### src/rtl/spm_serial_mult.sv
// spm_serial_mult -- parametrised serial-parallel multiplier.
//
// A WIDTH-bit multiplicand x is held in parallel. The multiplier y is shifted
// in LSB-first through a carry-save chain with one cell per x bit. The
// 2*WIDTH-bit product appears serially on p_bit, LSB first, and is also
// collected into a parallel product register.
//
// Ports:
//   clk         rising-edge clock for all state
//   rst         synchronous, active-low reset
//   start       request a multiply; taken only while ready=1
//   signed_mode 1 = two's-complement operands, 0 = unsigned (sampled with start)
//   x           parallel multiplicand (sampled with start)
//   y           multiplier (sampled with start, then consumed LSB-first)
//   ready       block can accept start (IDLE or DONE)
//   p_valid     p_bit carries a product bit this cycle
//   p_bit       serial product bit, LSB first
//   done        one-cycle pulse when the product is complete
//   product     full product, held from done until the next accepted start

// One carry-save cell: a plain full adder. The carry stays in the cell's own
// flop and the sum moves one cell towards the LSB each cycle.
module spm_csa_cell (
  input  logic a,
  input  logic b,
  input  logic cin,
  output logic s,
  output logic co
);
  assign s  = a ^ b ^ cin;
  assign co = (a & b) | (a & cin) | (b & cin);
endmodule

module spm_serial_mult #(
  parameter int WIDTH = 8,
  parameter int CNT_W = $clog2(2*WIDTH+1)
) (
  input  logic               clk,
  input  logic               rst,
  input  logic               start,
  input  logic               signed_mode,
  input  logic [WIDTH-1:0]   x,
  input  logic [WIDTH-1:0]   y,
  output logic               ready,
  output logic               p_valid,
  output logic               p_bit,
  output logic               done,
  output logic [2*WIDTH-1:0] product
);

  localparam logic [1:0] ST_IDLE = 2'd0;
  localparam logic [1:0] ST_RUN  = 2'd1;
  localparam logic [1:0] ST_DONE = 2'd2;

  // Last serial step: cycle T0+2*WIDTH carries product bit 2*WIDTH-1.
  localparam logic [CNT_W-1:0] LAST = CNT_W'(2*WIDTH-1);

  logic [1:0]         state_q;
  logic [CNT_W-1:0]   cnt_q;
  logic [WIDTH-1:0]   x_q;
  logic [WIDTH-1:0]   y_sr_q;
  logic               smode_q;
  logic [WIDTH-1:1]   sum_q;     // sum of cell i, consumed by cell i-1
  logic [WIDTH-1:0]   carry_q;   // carry of cell i, consumed by cell i
  logic [2*WIDTH-1:0] product_q;

  logic               running;
  logic               ybit;
  logic [WIDTH-1:0]   cell_a;
  logic [WIDTH-1:0]   cell_b;
  logic [WIDTH-1:0]   cell_s;
  logic [WIDTH-1:0]   cell_co;

  assign running = (state_q == ST_RUN);
  assign ybit    = y_sr_q[0];

  // Partial-product bits for this cycle's multiplier bit.
  assign cell_a = x_q & {WIDTH{ybit}};

  // Sum input of every cell comes from the cell above. For the MSB cell in
  // signed mode, the infinite run of sign-extended columns above it all hold
  // the same state as the MSB cell itself (same sign-extended addend bit,
  // same sum, same carry), so the column feeding it is folded onto its own
  // registered sum. Unsigned mode has nothing above the MSB cell.
  assign cell_b = {smode_q & sum_q[WIDTH-1], sum_q[WIDTH-1:1]};

  for (genvar i = 0; i < WIDTH; i++) begin : g_cell
    spm_csa_cell u_cell (
      .a   (cell_a[i]),
      .b   (cell_b[i]),
      .cin (carry_q[i]),
      .s   (cell_s[i]),
      .co  (cell_co[i])
    );
  end

  always_ff @(posedge clk) begin
    if (!rst) begin
      state_q   <= ST_IDLE;
      cnt_q     <= '0;
      x_q       <= '0;
      y_sr_q    <= '0;
      smode_q   <= 1'b0;
      sum_q     <= '0;
      carry_q   <= '0;
      product_q <= '0;
    end else begin
      case (state_q)
        ST_IDLE, ST_DONE: begin
          if (start) begin
            state_q   <= ST_RUN;
            x_q       <= x;
            y_sr_q    <= y;
            smode_q   <= signed_mode;
            sum_q     <= '0;
            carry_q   <= '0;
            cnt_q     <= '0;
            product_q <= '0;
          end else begin
            state_q   <= ST_IDLE;
            cnt_q     <= '0;
          end
        end

        ST_RUN: begin
          sum_q   <= cell_s[WIDTH-1:1];
          carry_q <= cell_co;
          // Arithmetic shift in signed mode keeps feeding y[WIDTH-1] once the
          // original bits are used up; unsigned mode feeds zeros.
          y_sr_q  <= {smode_q & y_sr_q[WIDTH-1], y_sr_q[WIDTH-1:1]};

          for (int unsigned k = 0; k < 2*WIDTH; k++) begin
            if (cnt_q == CNT_W'(k)) begin
              product_q[k] <= cell_s[0];
            end
          end

          if (cnt_q == LAST) begin
            cnt_q   <= '0;
            state_q <= ST_DONE;
          end else begin
            cnt_q   <= cnt_q + CNT_W'(1);
          end
        end

        default: begin
          state_q <= ST_IDLE;
          cnt_q   <= '0;
        end
      endcase
    end
  end

  assign ready   = !running;
  assign p_valid = running;
  assign p_bit   = running & cell_s[0];
  assign done    = (state_q == ST_DONE);
  assign product = product_q;

endmodule

### config.mk
export PLATFORM = ihp-sg13g2
export DESIGN_NAME = spm_serial_mult
export DESIGN_NICKNAME = d
export VERILOG_FILES = /design/src/rtl/spm_serial_mult.sv
export SDC_FILE = /design/constraint.sdc
export NUM_CORES = 1
export LEC_CHECK = 0
export BUFFER_PORTS_ARGS = -buffer_cell sg13g2_buf_2
export CAP_MARGIN = 10
export CORE_MARGIN = 24
export CORE_UTILIZATION = 56
export CTS_CLUSTER_DIAMETER = 40
export DETAILED_ROUTE_END_ITERATION = 8
export HOLD_SLACK_MARGIN = 0.1
export MAX_ROUTING_LAYER = Metal4
export PLACE_DENSITY = 0.79
export SLEW_MARGIN = 20
export SYNTH_ARGS = -nofsm -noshare
export SYNTH_HDL_FRONTEND = slang
export SYNTH_SLANG_ARGS = --single-unit
### constraint.sdc
create_clock -name clk -period 1.2 [get_ports clk]
set_clock_uncertainty 0.05 [all_clocks]
set_input_delay 0 -clock clk [delete_from_list [all_inputs] [get_ports clk]]
set_output_delay 0 -clock clk [all_outputs]
set_load 0.1 [all_outputs]
==> flow_summary.toml, run 1 <==
[status]
status = "finished, final reports clean"

[yosys]
yosys_warnings = 1
synth.distinct_cells = 30
ys_seq_area_frac = 0.530
synth_top_area_cell = "dfrbpq_1"
synthMuxAreaShare = 0.0856
yosys_register_bits = 55
synth_top_area_share = 0.530
syn_avg_cell_area_sq_um = 17.7
synth-simple-area-share = 0.219
synth_compound_area_frac = 0.0838
syn_inst = 288
synth_comb_area_leader = "simple AND/OR/NAND/NOR gates"
synth-xor-area-share = 0.0514
synthTopCellsByArea = "dfrbpq_1 (53%), mux2_1 (8.6%), nand2_1 (5.4%), and2_1 (4.8%), nor2_1 (4.4%)"
syn-cell-area_sq_mm = 0.00509

[detailed_routing]
drtIter0Drc = 104
routed_wl_mm = 8.70
antenna_left = 0
wl_per_cell_microns = 20.7
drcViolationCount = 0
first_pass_iters = 4
via_per_inst = 5.19
vias = 2179

[die]
nWellTaps = 0
die-area_sq_mm = 0.0205
core_sq_mm = 0.00862
die_w_microns = 143
die_y_microns = 143
num_rows = 24
initial_core_util = 0.590
io_pins = 40

[worst_setup_path]
cp_slowest_stage_delay_ns = 0.23
critPathBufInv = 2
crit_family = "buffers and inverters"
worst_setup_path_end_kind = "output pin"
worstPathCellList = "nand2b_2, buf_1, nor2_2, buf_2"
worstPathRequired_ns = 1.15
arrival_ns = 1.07
slowest_stage = "dfrbpq_1"
worst-path-max-fanout = 8
cp-start-kind = "register"
path_class = "register to output pin"

[cells_and_area]
synthToLayoutAreaGrowth_pct = 24.8
layout_common_cells = "dfrbpq_1 (55), tiehi (55), buf_2 (39)"
nets = 441
diodes = 0
drive_above_1_share = 0.143
final_util = 0.737

[place]
dp_slack_ns = 0.0995
gp_congestion = 0.568
dpl.hpwl_mm = 6.53
io_buffers = 39

[sta]
post-route-period-util = 0.930
finalCriticalPeriod_ns = 1.12
setup_viol = 0
drv_fanout = 0
fin_hold_ws_ns = 0.258
relSlewSlack = 0.877
rsz0062_at_grt = "no"
hold_viol = 0
worst_pin_slew_ns = 0.309
finalMaxSlewViolations = 0
setup_ws_ns = 0.0838
finalSetupTns_ns = 0
fmax_ghz = 0.896

[power]
swShare = 0.157
switchingPower_mw = 0.546
p_int_mw = 2.93
finalPower_mw = 3.48
static-leakage-power_nw = 178
seqPwrFrac = 0.733
combinationalPowerShare = 0.083
p_per_area_mw_per_mm2 = 547
max-vdd-ir-drop_uv = 5470
clockPowerShare = 0.184

[global_routing]
grt_max_degree = 9
grt_pass1_wl_mm = 14.2
grt_overflow = 0
grt_pass1_vias = 2335
antenna_found_initial = 0
track_usage = 0.0852

[clocking]
clk_latency_ns = 0.23
path_clk_slew_ns = 0.05
clock_path_buffers = 2
cts.sinks = 55
cts_root_buf = "buf_4"
cts_tree = "built"
cts_buffers = 9
ctsHtreeMaxLevel = 3

[worst_hold_path]
hp-class = "register to register"

[flow_run]
drv_cap = 0
-- flip-flops by register name (all words and copies together) (netlist names) --
register  cells
state_q       2
smode_q       1
y_sr_q        8
product      16
x_q           8
cnt_q         5
sum_q         7
carry_q       8
-- synth_stat cells --
library cell / instances
xor2_1: 5
and2_1: 27
a21oi_1: 17
nor3_2: 1
a21o_1: 9
o21ai_1: 9
buf_1: 8
and4_1: 1
nand2b_2: 1
tiehi: 1
nand2_1: 38
mux2_1: 24
nor3_1: 9
nand2b_1: 2
or2_1: 1
nor4_2: 2
inv_1: 4
inv_4: 1
dfrbpq_1: 55
xnor2_1: 13
a22oi_1: 7
buf_4: 2
nand4_1: 5
nor2_2: 2
nand2_2: 1
nor2b_2: 1
nor2_1: 31
nand3_1: 2
buf_2: 3
nor2b_1: 6
-- worst paths after layout --
kind	from	endpoint	slack [ns]	cells past startpoint
hold reg to reg	x_q[6]	x_q[6]	0.26	2
hold / removal	x_q[6]	x_q[6]	0.26	2
setup / recovery	state_q[0]	p_bit	0.08	4
setup reg to reg	state_q[0]	product[3]	0.09	5
-- final cells by class --
type                    count  area, sq um
inverters                   5         32.7
clock buffers               9          131
repair buffers             81          846
multi-input cells         214         2240
clock inverters             1         5.44
flip-flops and latches     55         2690
tie cells                  55          399
fillers                   391         2270
-- power by group through the flow --
| stage | Clock [mW] | Sequential, mW | Combinational (mW) |
|---|---|---|---|
| after floorplan | 0 | 2.58 | 0.171 |
| after global placement | 0 | 2.58 | 0.234 |
| after detailed placement | 0 | 2.58 | 0.239 |
| after CTS | 0.667 | 2.55 | 0.277 |
| after global routing | 0.732 | 2.55 | 0.320 |
| final | 0.639 | 2.55 | 0.287 |
-- what timing repair did --
item / CTS / global route
hold buffers: 19 / 0
resized for setup: 0 / 2
setup endpoints to repair: 0 / 7
hold endpoints to repair: 25 / 0
setup buffers: 0 / 3
-- logic make-up after synthesis --
logic type	count (synthesis)
AOI/OAI and AO/OA	42
muxes	24
xor gates and xnor gates	18
buffers and inverters	18
other	1
DFF	55
and+or+nand+nor	130
-- worst reg2reg max path, stage by stage (launching register included) --
cell and delay (ns):
dfrbpq_1 0.23, nand2b_2 0.13, buf_1 0.11, nor4_2 0.18
and2_1 0.15, mux2_1 0.15
-- per-stage QoR --
stage                     cells  cell area [sq um]
after floorplan             342               5480
after global placement      388               5880
after detailed placement    388               5880
after CTS                   417               6320
after global routing        420               6350
final                       420               6350
-- routing by layer --
metal   routed length, microns  GRT usage  part of all wire
Metal2                    4960      0.165              0.57
Metal3                    3500     0.0892              0.40
Metal5                       0          -                 0
Metal4                     231          0             0.027
(Power assumes the default switching activity.)
==> run 2: changes to the inputs <==
Settings changed: PLACE_DENSITY 0.79 to 0.78, SYNTH_HIERARCHICAL set to 1.
==> run 2 against run 1 <==
  * First-iteration DRC count rose by 29%
  * Utilization fell by 3.1 points
  * Clock-buffer cell count did not move
  * Combinational power rose by 16%
  * Highest routed layer unchanged
==> flow_summary.toml, run 2 <==
[worst_setup_path]
worstSetupStartpoint = "state_q[1]"
worst_setup_path_end_kind = "register"
timing.rr.end = "product[12]"
worst-path-max-fanout = 7
arrival_ns = 1.22
crit_end = "product[12]"
path_class = "register to register"
cp-start-kind = "register"
worstPathRequired_ns = 1.27
rr_startpoint = "state_q[1]"
rr_worst_depth = 4
reg2reg_slack_ns = 0.05

[power]
clockPowerShare = 0.183
switchingPower_mw = 0.597
p_int_mw = 2.95
combinationalPowerShare = 0.094
max-vdd-ir-drop_uv = 4570
seqPwrFrac = 0.722
swShare = 0.168
static-leakage-power_nw = 207
p_per_area_mw_per_mm2 = 543

[clocking]
clock_path_buffers = 2
cts_setup_buffers = 0
path_clk_slew_ns = 0.05
cts_buffers = 9
cts_tree = "built"
clk_latency_ns = 0.23
cts_resized = 0
cts.sinks = 55
cts_hold_buf = 19
ctsHtreeMaxLevel = 3
cts_root_buf = "buf_4"

[cells_and_area]
nets = 469
layout_common_cells = "dfrbpq_1 (55), tiehi (55), buf_2 (39)"
diodes = 0
drive_above_1_share = 0.114
largest_register_ffs = 16
synthToLayoutAreaGrowth_pct = 20.4

[yosys]
synth_top_area_cell = "dfrbpq_1"
synth_most_common_cell = "dfrbpq_1"
syn_avg_cell_area_sq_um = 17.0
synth_top_area_share = 0.497
synth_ff_type = "dfrbpq_1"
yosys_warnings = 11
synth.distinct_cells = 28
syn_inst = 319
synthTopCellsByArea = "dfrbpq_1 (50%), mux2_1 (7.4%), a21oi_1 (4.4%), xnor2_1 (4.3%), and3_1 (4.0%)"
ys_seq_area_frac = 0.497
yosys-top-cells-count = "dfrbpq_1 (55), inv_1 (29), a21oi_1 (26)"
syn-cell-area_sq_mm = 0.00542
yosys_register_bits = 55

[sta]
setup_viol = 0
hold_viol = 0
finalSetupTns_ns = 0
drv_fanout = 0
post-route-period-util = 0.962
relSlewSlack = 0.885
fmax_ghz = 0.866
fin_hold_ws_ns = 0.254
finalMaxSlewViolations = 0
finalCriticalPeriod_ns = 1.15
rsz0062_at_grt = "no"
worst_pin_slew_ns = 0.287

[detailed_routing]
via_per_inst = 5.27
vias = 2359
wl_per_cell_microns = 21.2
drcViolationCount = 0
wl_metal3_mm = 4.00
first_pass_iters = 4
metal4_length_microns = 205
metal2_length_mm = 5.31
drtIter0Drc = 134
antenna_left = 0
routed_wl_mm = 9.51

[global_routing]
grt_max_degree = 9
grt_overflow = 0
track_usage = 0.0897
grt_pass1_vias = 2577
grt_pass1_wl_mm = 15.7
antenna_found_initial = 0

[place]
dpl.hpwl_mm = 7.35
gp_congestion = 0.608
io_buffers = 39

[die]
die_w_microns = 146
io_pins = 40
die_y_microns = 146
initial_core_util = 0.586
nWellTaps = 0
die-area_sq_mm = 0.0214
core_sq_mm = 0.00925
num_rows = 25

[status]
status = "finished, final reports clean"

[flow_run]
drv_cap = 0

[worst_hold_path]
hp-class = "register to register"
## run 2: worst min-delay path by stage
stage | from | endpoint | slack [ns] | cells past startpoint
after global routing | x[2] | x_q[2] | 0.25 | 4
after floorplan | signed_mode | smode_q | 0.05 | 2
after global placement | x[4] | x_q[4] | 0.12 | 3
final | x_q[7] | x_q[7] | 0.25 | 2
after detailed placement | x[2] | x_q[2] | 0.13 | 3
after CTS | x[3] | x_q[3] | 0.25 | 4
## run 2: cells by family (layout without fill, tap and decap cells)
kind of cell,count (synthesis),count (layout),share of synthesized area
flops,55,55,0.497
other cells,1,55,0.00134
buf+inv,54,129,0.0914
simple gates,119,119,0.204
compound gates,50,50,0.0844
mux,22,22,0.0737
xor+xnor,18,18,0.0482
## run 2: per-layer routing
metal,share of wire,GRT usage
Metal4,0.022,0.00107
Metal2,0.56,0.168
Metal5,0,-
Metal3,0.42,0.0975
## run 2: power groups by stage
stage                     combinational (mW)  clock, mW  sequential [mW]
final                                  0.334      0.651             2.56
after global routing                   0.372      0.746             2.56
after CTS                              0.331      0.672             2.56
after detailed placement               0.293          0             2.60
after global placement                 0.283          0             2.59
after floorplan                        0.249          0             2.59
## run 2: layout make-up
class | count | area [sq um]
fill | 421 | 2730
sequential | 55 | 2690
multi-input combinational | 209 | 2220
timing repair buffer | 89 | 905
tie | 55 | 399
inverter | 30 | 169
clock buffer | 9 | 131
clock inverter | 1 | 5.44
## run 2: metrics by stage
| step | power (mW) | utilization | setup WS (ns) | std cells | instance area (sq um) |
|---|---|---|---|---|---|
| floorplan | 2.84 | - | 0.104 | 373 | 5810 |
| global placement | 2.88 | 0.657 | 0.129 | 419 | 6080 |
| detailed placement | 2.89 | 0.657 | 0.0880 | 419 | 6080 |
| CTS | 3.56 | 0.705 | 0.0749 | 448 | 6530 |
| global route | 3.68 | 0.705 | 0.00489 | 448 | 6530 |
| finish | 3.55 | 0.705 | 0.0452 | 448 | 6530 |
## run 2: critical path: stages, from the launching register on
cell and delay [ns]:
dfrbpq_1 0.19, nand2b_2 0.15, buf_1 0.15, nor4_1 0.29, mux2_1 0.22
